$ cat config.mk
export PLATFORM = ihp-sg13g2
export DESIGN_NAME = seven_seg_mux_driver
export DESIGN_NICKNAME = d
export VERILOG_FILES = /design/src/rtl/seven_seg_mux_driver.sv
export SDC_FILE = /design/constraint.sdc
export NUM_CORES = 1
export LEC_CHECK = 0
export BUFFER_PORTS_ARGS = -buffer_cell sg13g2_buf_2
export CAP_MARGIN = 20
export CORE_UTILIZATION = 51
export CTS_BUF_LIST = sg13g2_buf_4 sg13g2_buf_8
export DETAILED_ROUTE_END_ITERATION = 12
export GPL_TIMING_DRIVEN = 0
export MAX_ROUTING_LAYER = Metal4
export PLACE_DENSITY = 0.73
export SKIP_LAST_GASP = 1
export SLEW_MARGIN = 20
export SYNTH_ARGS = -nofsm -noshare
export SYNTH_HDL_FRONTEND = slang
export SYNTH_SLANG_ARGS = --single-unit
export TNS_END_PERCENT = 20
$ cat constraint.sdc
create_clock -name i_Clk -period 2.05 [get_ports i_Clk]
set_input_delay 0.41 -clock i_Clk [delete_from_list [all_inputs] [get_ports i_Clk]]
set_output_delay 0.41 -clock i_Clk [all_outputs]
set_load 0.02 [all_outputs]
$ cat src/rtl/seven_seg_mux_driver.sv
`default_nettype none
// ============================================================================
// Module   : seven_seg_mux_driver
// Purpose  : Time-multiplexed N-digit hex 7-segment driver with ghost-suppression
//            guard ticks and frame-coherent value updates.
//            Optional macro: SEG_LEADING_ZERO_BLANK_EN (leading-zero blanking).
// Revision : 1.0 - initial release
// ============================================================================
module seven_seg_mux_driver #(
   parameter int NUM_DIGITS     = 4,
   parameter int CLKS_PER_DIGIT = 25000,
   parameter int GUARD_CLKS     = 2,
   parameter int SEG_ACTIVE_LOW = 1,
   parameter int DIG_ACTIVE_LOW = 1
) (
   input  logic                    i_Clk,
   input  logic                    i_Rst,
   input  logic                    i_Load,
   input  logic [4*NUM_DIGITS-1:0] i_Value,
   output logic [6:0]              o_Segment,
   output logic [NUM_DIGITS-1:0]   o_Digit_En,
   output logic                    o_Pending,
   output logic                    o_Frame_Done
);

   localparam int TICK_W = (CLKS_PER_DIGIT > 1) ? $clog2(CLKS_PER_DIGIT) : 1;
   localparam int SLOT_W = (NUM_DIGITS > 1) ? $clog2(NUM_DIGITS) : 1;

   localparam logic [TICK_W-1:0]     LAST_TICK  = TICK_W'(CLKS_PER_DIGIT - 1);
   localparam logic [TICK_W-1:0]     GUARD_TICK = TICK_W'(GUARD_CLKS);
   localparam logic [SLOT_W-1:0]     LAST_SLOT  = SLOT_W'(NUM_DIGITS - 1);
   localparam logic [6:0]            SEG_UNLIT  = (SEG_ACTIVE_LOW != 0) ? 7'h7F : 7'h00;
   localparam logic [NUM_DIGITS-1:0] DIG_IDLE   = (DIG_ACTIVE_LOW != 0) ?
                                                  {NUM_DIGITS{1'b1}} : {NUM_DIGITS{1'b0}};

   logic [TICK_W-1:0]       tick;
   logic [SLOT_W-1:0]       slot;
   logic [4*NUM_DIGITS-1:0] shadow;
   logic [4*NUM_DIGITS-1:0] display;
   logic [3:0]              nibbles [NUM_DIGITS];

   logic                    tick_wrap;
   logic                    frame_end;
   logic                    in_guard;
   logic                    blank_sel;
   logic [6:0]              seg_hi;
   logic [6:0]              seg_next;
   logic [NUM_DIGITS-1:0]   dig_hot;
   logic [NUM_DIGITS-1:0]   dig_next;

   // Active-high {A,B,C,D,E,F,G} pattern for a hex nibble.
   function automatic logic [6:0] encode_hex(input logic [3:0] nib);
      logic [6:0] seg;
      case (nib)
         4'h0:    seg = 7'h7E;
         4'h1:    seg = 7'h30;
         4'h2:    seg = 7'h6D;
         4'h3:    seg = 7'h79;
         4'h4:    seg = 7'h33;
         4'h5:    seg = 7'h5B;
         4'h6:    seg = 7'h5F;
         4'h7:    seg = 7'h70;
         4'h8:    seg = 7'h7F;
         4'h9:    seg = 7'h7B;
         4'hA:    seg = 7'h77;
         4'hB:    seg = 7'h1F;
         4'hC:    seg = 7'h4E;
         4'hD:    seg = 7'h3D;
         4'hE:    seg = 7'h4F;
         default: seg = 7'h47;
      endcase
      return seg;
   endfunction

   generate
      for (genvar i = 0; i < NUM_DIGITS; i++) begin : g_nib
         assign nibbles[i] = display[4*i +: 4];
      end
   endgenerate

   assign tick_wrap = (tick == LAST_TICK);
   assign frame_end = tick_wrap && (slot == LAST_SLOT);

   // Enables stay off for the first GUARD_CLKS ticks so the segment bus can settle.
   generate
      if (GUARD_CLKS > 0) begin : g_guard
         assign in_guard = (tick < GUARD_TICK);
      end else begin : g_no_guard
         assign in_guard = 1'b0;
      end
   endgenerate

`ifdef SEG_LEADING_ZERO_BLANK_EN
   logic [NUM_DIGITS-1:0] blank_mask;
   logic                  zero_above;

   // Walk down from the top digit; a digit blanks only while everything above it is zero.
   always_comb begin
      blank_mask = '0;
      zero_above = 1'b1;
      for (int i = NUM_DIGITS - 1; i >= 1; i--) begin
         zero_above    = zero_above & (nibbles[i] == 4'h0);
         blank_mask[i] = zero_above;
      end
   end

   assign blank_sel = blank_mask[slot];
`else
   assign blank_sel = 1'b0;
`endif

   assign seg_hi   = blank_sel ? 7'h00 : encode_hex(nibbles[slot]);
   assign seg_next = (SEG_ACTIVE_LOW != 0) ? ~seg_hi : seg_hi;
   assign dig_hot  = in_guard ? {NUM_DIGITS{1'b0}} : (NUM_DIGITS'(1) << slot);
   assign dig_next = (DIG_ACTIVE_LOW != 0) ? ~dig_hot : dig_hot;

   always_ff @(posedge i_Clk or posedge i_Rst) begin
      if (i_Rst) begin
         tick <= '0;
         slot <= '0;
      end else if (tick_wrap) begin
         tick <= '0;
         slot <= (slot == LAST_SLOT) ? '0 : slot + 1'b1;
      end else begin
         tick <= tick + 1'b1;
      end
   end

   // Display only moves at the frame boundary; a coincident load lands in shadow
   // and keeps o_Pending set for the following frame.
   always_ff @(posedge i_Clk or posedge i_Rst) begin
      if (i_Rst) begin
         shadow    <= '0;
         display   <= '0;
         o_Pending <= 1'b0;
      end else begin
         if (frame_end && o_Pending) begin
            display <= shadow;
         end
         if (i_Load) begin
            shadow    <= i_Value;
            o_Pending <= 1'b1;
         end else if (frame_end) begin
            o_Pending <= 1'b0;
         end
      end
   end

   always_ff @(posedge i_Clk or posedge i_Rst) begin
      if (i_Rst) begin
         o_Segment    <= SEG_UNLIT;
         o_Digit_En   <= DIG_IDLE;
         o_Frame_Done <= 1'b0;
      end else begin
         o_Segment    <= seg_next;
         o_Digit_En   <= dig_next;
         o_Frame_Done <= frame_end;
      end
   end

endmodule
`default_nettype wire

==> results of run 1 <==
[worst max path at each step]
stage	startpoint	to	slack, ns
after floorplan	i_Rst	display[0]$_DFFE_PP0P_	0.34
after global placement	i_Rst	o_Segment[5]$_DFF_PP1_	-0.04
after detailed placement	tick[8]$_DFF_PP0_	display[8]$_DFFE_PP0P_	0.54
after CTS	tick[8]$_DFF_PP0_	display[8]$_DFFE_PP0P_	0.53
after global routing	slot[0]$_DFFE_PP0P_	display[8]$_DFFE_PP0P_	0.43
final	tick[8]$_DFF_PP0_	display[8]$_DFFE_PP0P_	0.55
[routing by layer]
| layer | global-route usage, % | vias up |
|---|---|---|
| Metal3 | 8.70 | 14 |
| Metal5 | - | - |
| Metal1 | - | 915 |
| Metal2 | 14.1 | 728 |
| Metal4 | 0 | 0 |
[per-stage QoR]
stage	setup TNS [ns]	utilization [%]	power (mW)	worst slack, ns
4_1_cts	0	62.0	2.63	0.529
5_1_grt	0	62.0	2.68	0.435
6_report	0	62.0	2.61	0.545
2_1_floorplan	0	-	1.69	0.345
3_3_place_gp	-2.04	56.3	1.71	-0.0445
3_5_place_dp	0	57.6	1.71	0.539
[cells by family (layout without fill, tap and decap cells)]
logic type / count (synthesis) / after routing / share of synthesized area, %
and+or+nand+nor: 56 / 56 / 10.7
AOI/OAI and AO/OA: 14 / 14 / 3.05
DFF: 62 / 62 / 61.5
buffers and inverters: 29 / 95 / 4.92
xor gates and xnor gates: 17 / 17 / 5.00
muxes: 36 / 36 / 14.8
[cells in the mapped netlist, drive strengths merged]
master / n
a21o: 2
a21oi: 2
a221oi: 2
a22oi: 3
and2: 5
and3: 2
and4: 4
buf: 10
dfrbpq: 62
inv: 19
mux2: 32
mux4: 4
nand2: 8
nand2b: 5
nand3: 4
nand4: 3
nor2: 14
nor2b: 1
nor3: 5
nor4: 4
o21ai: 5
or2: 1
xnor2: 13
xor2: 4
[power by group through the flow]
stage / sequential [mW] / clock (mW) / combinational, mW
after floorplan: 1.66 / 0 / 0.0346
after global placement: 1.66 / 0 / 0.0498
after detailed placement: 1.66 / 0 / 0.0567
after CTS: 1.64 / 0.929 / 0.0566
after global routing: 1.64 / 0.978 / 0.0612
final: 1.64 / 0.913 / 0.0557
[flip-flops by register name, indices dropped and copies added (netlist names)]
register,cells
o_Pending,1
display,16
shadow,16
o_Segment,7
o_Frame_Done,1
slot,2
o_Digit_En,4
tick,15
[area by class of cell]
| type | count | area (um^2) |
|---|---|---|
| fill | 442 | 3520 |
| inverter | 19 | 103 |
| clock buffer | 17 | 392 |
| clock inverter | 2 | 10.9 |
| sequential | 62 | 3040 |
| buffer | 10 | 140 |
| timing repair buffer | 47 | 396 |
| multi-input combinational | 123 | 1660 |
[placed cells by master (no fill, tap or decap), types with 2 or more instances in the layout]
cell type	count
nand2b_1	5
nor3_1	4
and2_1	5
buf_2	33
and3_1	2
dfrbpq_1	62
nor2_1	14
mux2_1	32
a221oi_1	2
mux4_1	4
and4_1	4
a21o_1	2
inv_1	21
a21oi_1	2
xnor2_1	13
nor4_1	3
a22oi_1	3
buf_8	17
nand3_1	4
nand4_1	3
o21ai_1	5
buf_1	21
nand2_1	8
buf_4	2
xor2_1	4
==> impl_metrics.yaml, run 1 <==
cells_and_area:
  n_antenna_cell: 0
  final_area_um2: 5740
  fin_cells: 280
  synthToLayoutAreaGrowth_pct: 16.2
  layout.nets: 299
  drive_above_1_share_pct: 19.6
power_and_ir_drop:
  internal_power_mw: 2.25
  swShare_pct: 13.8
  p_leak_nw: 261
  ir_worst_vdd_uv: 4940
  power_frac_clock_pct: 35.0
  p_sw_mw: 0.360
  power.density_nw_per_um2: 455
  seqPwrFrac_pct: 62.9
  combPwrFrac_pct: 2.1
route:
  routed.top_layer: "Metal4"
  drt_iter0_markers: 58
  viasPerCell: 5.92
  dr_wl_metal4_um: 56
  routedWlPerCell_um: 23.8
  drc_errors: 0
  vias: 1657
  routed_wl_um: 6670
  dr.pass1.iters: 4
  wirelength_metal2_um: 3550
  drtAntennaViolNets: 0
  wl_metal3_um: 3060
critical_path:
  cp_top_family: "simple AND/OR/NAND/NOR gates"
  crit_chain: "and4_1 -> and4_1 -> and4_1 -> buf_8 -> buf_16 -> buf_1 -> mux2_1"
  path_buf_inv: 3
  cp_max_fo: 8
  rrSetupSlack_ns: 0.55
  cpMostUsedCell: "and4_1"
  start_kind: "flip-flop"
  path_depth: 7
  slowest_stage: "dfrbpq_1"
  cp-end-kind: "flip-flop"
  crit_type: "reg2reg"
  r2r_end: "display[8]$_DFFE_PP0P_"
  ff2ff_path_depth: 7
  max_stage_delay_ns: 0.23
  cp.required_ns: 2.26
  cp.arrival_ns: 1.71
  crit-reg2reg-launch: "tick[8]$_DFF_PP0_"
sta:
  setup_violations: 0
  worstMarginPinSlew_ns: 0.265
  fin_skew_ns: 0.00432
  post-route-period-util_pct: 73.4
  slew_viol_final: 0
  hold-worst-slack_ns: 0.271
  max_clock_freq_mhz: 665
  slew_headroom_pct: 89.4
  rsz0062_at_grt: "no"
  drv_fanout: 1
  hold_viol_final: 0
  min_period_ns: 1.50
synthesis:
  yosysUniqueCellTypes: 30
  syn_avg_cell_area_um2: 23.1
  yosys.area.top_type: "dfrbpq_1"
  netlist_instances: 214
  netlist.area_leader.share_pct: 61.5
  yosysWarnings: 1
  synth_area_um2: 4940
  synth_seq_cells: 62
  synth.top_cells.by_area: "dfrbpq_1 (62%), mux2_1 (12%), xnor2_1 (3.8%), mux4_1 (3.1%), inv_1 (2.1%)"
  synth_fp_nets: 233
  synth_seq_area_share_pct: 61.5
floorplan:
  boundaryPins: 32
  row_count: 25
  fp.dieArea_um2: 17800
  core_area_um2: 9250
  die_w_um: 133
  start_util_pct: 53.4
  die_h_um: 133
  nWellTaps: 0
worst_hold_path:
  hold_depth: 2
  min_from: "i_Value[14]"
  hold_end: "shadow[14]$_DFFE_PP0P_"
  hold_path_class: "in2reg"
placed_design:
  dpl-instance-area_um2: 5330
  gp_congestion: 0.575
  dp_hpwl_um: 5020
  portBuffers: 30
  place_inst: 261
grt:
  grt_antenna_before_repair: 0
  grt_overflow: 0
  grt_usage_pct: 7.70
  grt_pass1_wl_um: 10600
  grt_max_degree: 17
  first_global_vias: 1722
clock_tree:
  cts_buffers: 17
  cts_hold_buffers: 0
  cts_max_level: 4
  clkTransAtPathRegs_ns: 0.03
  postCtsSetupBuffers: 0
  cts_resized: 0
  cts_tree: "built"
  clock-root-buffer: "buf_4"
  clk_latency_ns: 0.33
  clockBufferDepth: 2
  clkSinkCount: 62
outcome:
  status: "finished, violations left"
  violations: "fanout limit"
job:
  timing.max_cap.violations: 0
Note: power is estimated with default switching activity, not from simulation.
==> inputs of run 2 (changes only) <==
--- a/config.mk
+++ b/config.mk
@@ -12,7 +12,7 @@
 export DETAILED_ROUTE_END_ITERATION = 12
 export GPL_TIMING_DRIVEN = 0
 export MAX_ROUTING_LAYER = Metal4
-export PLACE_DENSITY = 0.73
+export PLACE_DENSITY = 0.76
 export SKIP_LAST_GASP = 1
 export SLEW_MARGIN = 20
 export SYNTH_ARGS = -nofsm -noshare
==> constraint.sdc (replaced) <==
create_clock -name i_Clk -period 1.2 [get_ports i_Clk]
set_input_delay 0.24 -clock i_Clk [delete_from_list [all_inputs] [get_ports i_Clk]]
set_output_delay 0.24 -clock i_Clk [all_outputs]
set_load 0.02 [all_outputs]
==> run 2 against run 1 <==
Compared with the run above: the flow still finishes with violations (fanout limit); die area unchanged; sequential power grew 71%; hold slack worse by 0.17 ns; global-route usage grew 0.90 points; clock-buffer cell count unchanged; clock power up 70%; combinational power increased by 71%; cell area up 4.9%; sequential share of layout area down 2.1 points; largest power group unchanged; highest routed layer unchanged.
==> impl_metrics.yaml, run 2 (same netlist as run 1, synthesis figures left out) <==
floorplan:
  die_w_um: 133
  start_util_pct: 53.4
  row_count: 25
  fp.dieArea_um2: 17800
  nWellTaps: 0
  boundaryPins: 32
  core_area_um2: 9250
  die_h_um: 133
route:
  vias: 1790
  viasPerCell: 5.97
  routed_wl_um: 7310
  routedWlPerCell_um: 24.4
  drc_errors: 0
  dr.pass1.iters: 6
  drtAntennaViolNets: 0
  drt_iter0_markers: 88
sta:
  worstMarginPinSlew_ns: 0.238
  min_period_ns: 1.20
  max_clock_freq_mhz: 834
  rsz0062_at_grt: "yes"
  setup_violations: 0
  fin_skew_ns: 0.00272
  drv_fanout: 1
  hold_viol_final: 0
  post-route-period-util_pct: 100
  slew_headroom_pct: 90.5
  hold-worst-slack_ns: 0.0999
  slew_viol_final: 0
critical_path:
  cp_max_fo: 8
  start_kind: "flip-flop"
  cp.required_ns: 1.41
  r2r_end: "display[2]$_DFFE_PP0P_"
  cp-end-kind: "flip-flop"
  crit-reg2reg-launch: "tick[5]$_DFF_PP0_"
  cp.arrival_ns: 1.41
  ff2ff_path_depth: 7
  crit_type: "reg2reg"
  rrSetupSlack_ns: 0.0005
  startpoint: "tick[5]$_DFF_PP0_"
cells_and_area:
  n_fill_cell: 422
  layout_common_cells: "dfrbpq_1 (48), buf_1 (36), buf_2 (34)"
  top_regs: "display x16, shadow x16, tick x15"
  drive_above_1_share_pct: 26.3
  n_antenna_cell: 0
  layout.nets: 319
  final_common_cell: "dfrbpq_1"
  fin_cells: 300
  final_core_util_pct: 65.0
  synthToLayoutAreaGrowth_pct: 21.9
power_and_ir_drop:
  p_leak_nw: 250
  ir_worst_vdd_uv: 6300
  power.total_mw: 4.46
  power.density_nw_per_um2: 741
placed_design:
  place_inst: 261
  dp_hpwl_um: 5100
  gp_congestion: 0.577
  portBuffers: 30
grt:
  grt_antenna_before_repair: 0
  first_global_vias: 1923
  grt_pass1_wl_um: 11900
  grt_overflow: 0
  grt_usage_pct: 8.60
  grt_max_degree: 17
worst_hold_path:
  min_from: "i_Value[5]"
  hold_depth: 2
  hold_end: "shadow[5]$_DFFE_PP0P_"
  hold_path_class: "in2reg"
clock_tree:
  cts_buffers: 17
  cts_hold_buffers: 0
  clkSinkCount: 62
  cts_max_level: 4
  clockBufferDepth: 2
  clock-root-buffer: "buf_4"
  clkTransAtPathRegs_ns: 0.03
  cts_tree: "built"
  clk_latency_ns: 0.33
outcome:
  status: "finished, violations left"
  violations: "fanout limit"
job:
  timing.max_cap.violations: 0
run 2: final cells by class:
type                       instances  area (um^2)  share of cell area [%]
sequential                        62         3060                    50.9
clock inverter                     2         10.9                   0.181
clock buffer                      17          392                    6.51
inverter                          19          107                    1.78
multi-input combinational        123         1680                    27.9
buffer                             9          142                    2.35
timing repair buffer              68          628                    10.4
run 2: routing by layer:
layer   global-route usage (%)  vias up  wire [um]
Metal5                       -        -          0
Metal4                   0.556        0        260
Metal3                    9.50       36       3160
Metal2                    15.4      792       3880
Metal1                       -      962          -
run 2: timing repair:
action	4_1_cts	5_1_grt
endpoints found under the setup margin	22	27
setup buffers	19	5
pin swaps	6	4
gates resized for setup	23	8
run 2: worst max-delay path: stages, from the launching register on:
cell,delay (ns)
dfrbpq_2,0.19
and4_1,0.15
and4_1,0.17
and4_1,0.18
buf_8,0.09
buf_16,0.07
buf_16,0.07
mux2_1,0.15
run 2: how the worst max path moves through the flow:
stage	to	slack [ns]	cells past startpoint
2_1_floorplan	display[0]$_DFFE_PP0P_	0.04	6
3_5_place_dp	display[8]$_DFFE_PP0P_	-0.31	7
3_3_place_gp	o_Segment[5]$_DFF_PP1_	-0.04	2
4_1_cts	o_Segment[6]$_DFF_PP1_	-0.02	8
6_report	display[2]$_DFFE_PP0P_	0.0005	7
5_1_grt	display[2]$_DFFE_PP0P_	-0.07	7
run 2: per-stage QoR:
step                instance area, um^2  setup TNS (ns)  setup WS [ns]
detailed placement                 5340           -3.30         -0.308
global placement                   5210           -2.23        -0.0422
finish                             6020               0       0.000492
CTS                                5980         -0.0317        -0.0167
floorplan                          4940               0         0.0367
global route                       6020          -0.908        -0.0661
run 2: where the power goes:
| part | total [mW] | switching [mW] | internal (mW) |
|---|---|---|---|
| registers | 2.81 | 0.0183 | 2.79 |
| logic | 0.0953 | 0.0438 | 0.0515 |
| clock network | 1.55 | 0.544 | 1.01 |
| total | 4.46 | 0.606 | 3.85 |
==> inputs of run 3 (changes only) <==
--- a/config.mk
+++ b/config.mk
@@ -7,12 +7,14 @@
 export LEC_CHECK = 0
 export BUFFER_PORTS_ARGS = -buffer_cell sg13g2_buf_2
 export CAP_MARGIN = 20
-export CORE_UTILIZATION = 51
+export CELL_PAD_IN_SITES_DETAIL_PLACEMENT = 0
+export CELL_PAD_IN_SITES_GLOBAL_PLACEMENT = 2
+export CORE_UTILIZATION = 39
 export CTS_BUF_LIST = sg13g2_buf_4 sg13g2_buf_8
 export DETAILED_ROUTE_END_ITERATION = 12
 export GPL_TIMING_DRIVEN = 0
 export MAX_ROUTING_LAYER = Metal4
-export PLACE_DENSITY = 0.76
+export PLACE_DENSITY_LB_ADDON = 0.1
 export SKIP_LAST_GASP = 1
 export SLEW_MARGIN = 20
 export SYNTH_ARGS = -nofsm -noshare
==> run 3 against run 2 <==
Compared with the run above: critical path type unchanged; first-iteration DRC count grew 55%; cell area shrank 1.3%; highest routed layer unchanged; the run ends with fanout limit, setup timing unresolved; global-route usage shrank 1.4 points; sequential cell count is the same; via count shrank 6.1%.
==> impl_metrics.yaml, run 3 (same netlist as run 1, synthesis figures left out) <==
outcome:
  status: "finished, violations left"
  violations: "fanout limit, setup timing"
sta:
  slew_viol_final: 0
  worstMarginPinSlew_ns: 0.241
  hold_viol_final: 0
  hold-worst-slack_ns: 0.0985
  fin_tns_setup_ns: -0.375
  drv_fanout: 1
  post-route-period-util_pct: 104
  fin_ws_ns: -0.0431
  max_clock_freq_mhz: 804
  fin_skew_ns: 0.00340
  rsz0062_at_grt: "yes"
  setup_violations: 10
  slew_headroom_pct: 90.4
  min_period_ns: 1.24
clock_tree:
  clk_latency_ns: 0.33
  clkTransAtPathRegs_ns: 0.03
  clockBufferDepth: 2
  cts_buffers: 17
  cts_hold_buffers: 0
  clkSinkCount: 62
  clock-root-buffer: "buf_4"
  cts_max_level: 4
  cts_tree: "built"
cells_and_area:
  final_area_um2: 5940
  layout.nets: 309
  drive_above_1_share_pct: 24.8
  synthToLayoutAreaGrowth_pct: 20.3
  final_core_util_pct: 48.5
  layout_common_cells: "dfrbpq_1 (52), buf_2 (35), mux2_1 (32)"
  final_common_cell: "dfrbpq_1"
  fin_cells: 290
  top_regs: "display x16, shadow x16, tick x15"
  n_antenna_cell: 0
critical_path:
  slowest_stage: "and4_1"
  rrSetupSlack_ns: -0.04
  cp.required_ns: 1.41
  start_kind: "flip-flop"
  crit_type: "reg2reg"
  cp_max_fo: 8
  cp_top_family: "simple AND/OR/NAND/NOR gates"
  path_buf_inv: 3
  cp.arrival_ns: 1.45
  max_stage_delay_ns: 0.21
  crit_chain: "nor4_2 -> and4_1 -> and4_1 -> buf_8 -> buf_16 -> buf_16 -> mux2_1"
  cp-end-kind: "flip-flop"
grt:
  grt_overflow: 0
  grt_pass1_wl_um: 12200
  grt_max_degree: 17
  first_global_vias: 1936
  use_metal3_pct: 8.83
  grt-busiest-layer: "Metal2"
  grt_antenna_before_repair: 0
  metal4_usage_pct: 0
  globalRoutemetal2Util_pct: 12.1
  grt_usage_pct: 7.15
route:
  dr.pass1.iters: 4
  routed_wl_um: 7340
  viasPerCell: 5.80
  vias: 1681
  drc_errors: 0
  drt_iter0_markers: 136
  drtAntennaViolNets: 0
  routedWlPerCell_um: 25.3
power_and_ir_drop:
  ir_worst_vdd_uv: 5110
  p_leak_nw: 430
  power.total_mw: 4.47
  power.density_nw_per_um2: 753
floorplan:
  nWellTaps: 0
  row_count: 29
  start_util_pct: 40.3
  fp.dieArea_um2: 21800
  die_h_um: 148
  boundaryPins: 32
  die_w_um: 148
  core_area_um2: 12300
placed_design:
  portBuffers: 30
  dp_hpwl_um: 5310
  place_inst: 262
  dpl-instance-area_um2: 5340
  gp_congestion: 0.585
  pre_cts_slack_ns: -0.337
job:
  timing.max_cap.violations: 0
worst_hold_path:
  hold_path_class: "in2reg"
## run 3: per-layer routing
metal,wire length (um),vias to the layer above,share of wire (%)
Metal1,-,939,-
Metal5,0,-,0
Metal4,23,0,0.31
Metal3,3560,10,49
Metal2,3750,732,51
## run 3: final timing paths
path,startpoint,endpoint,cells after the start
worst max-delay path,tick[12]$_DFF_PP0_,display[0]$_DFFE_PP0P_,7
worst min-delay path,i_Value[0],shadow[0]$_DFFE_PP0P_,2
worst max register to register,tick[12]$_DFF_PP0_,display[0]$_DFFE_PP0P_,7
max in group asynchronous,i_Rst,display[7]$_DFFE_PP0P_,5
worst min register to register,tick[0]$_DFF_PP0_,tick[0]$_DFF_PP0_,1
min in group asynchronous,i_Rst,o_Segment[5]$_DFF_PP1_,3
## run 3: timing repair
action                     in CTS  in global routing
setup buffers                   8                  1
setup endpoints to repair      24                 31
gates resized for setup        20                  4
pin swaps                       4                  2
## run 3: worst reg2reg max path: stages (launching register included)
cell	delay, ns
dfrbpq_2	0.19
nor4_2	0.16
and4_1	0.21
and4_1	0.19
buf_8	0.10
buf_16	0.07
buf_16	0.07
mux2_1	0.15
## run 3: final cells by class
type	count	area [um^2]
buffer	10	149
clock buffer	17	392
clock inverter	2	10.9
fill	708	6320
inverter	19	105
multi-input combinational	123	1670
sequential	62	3060
timing repair buffer	57	564
## run 3: power by group
part	internal [mW]	switching, mW
Clock	1.01	0.561
Combinational	0.0521	0.0450
Sequential	2.79	0.0165
Total	3.85	0.623
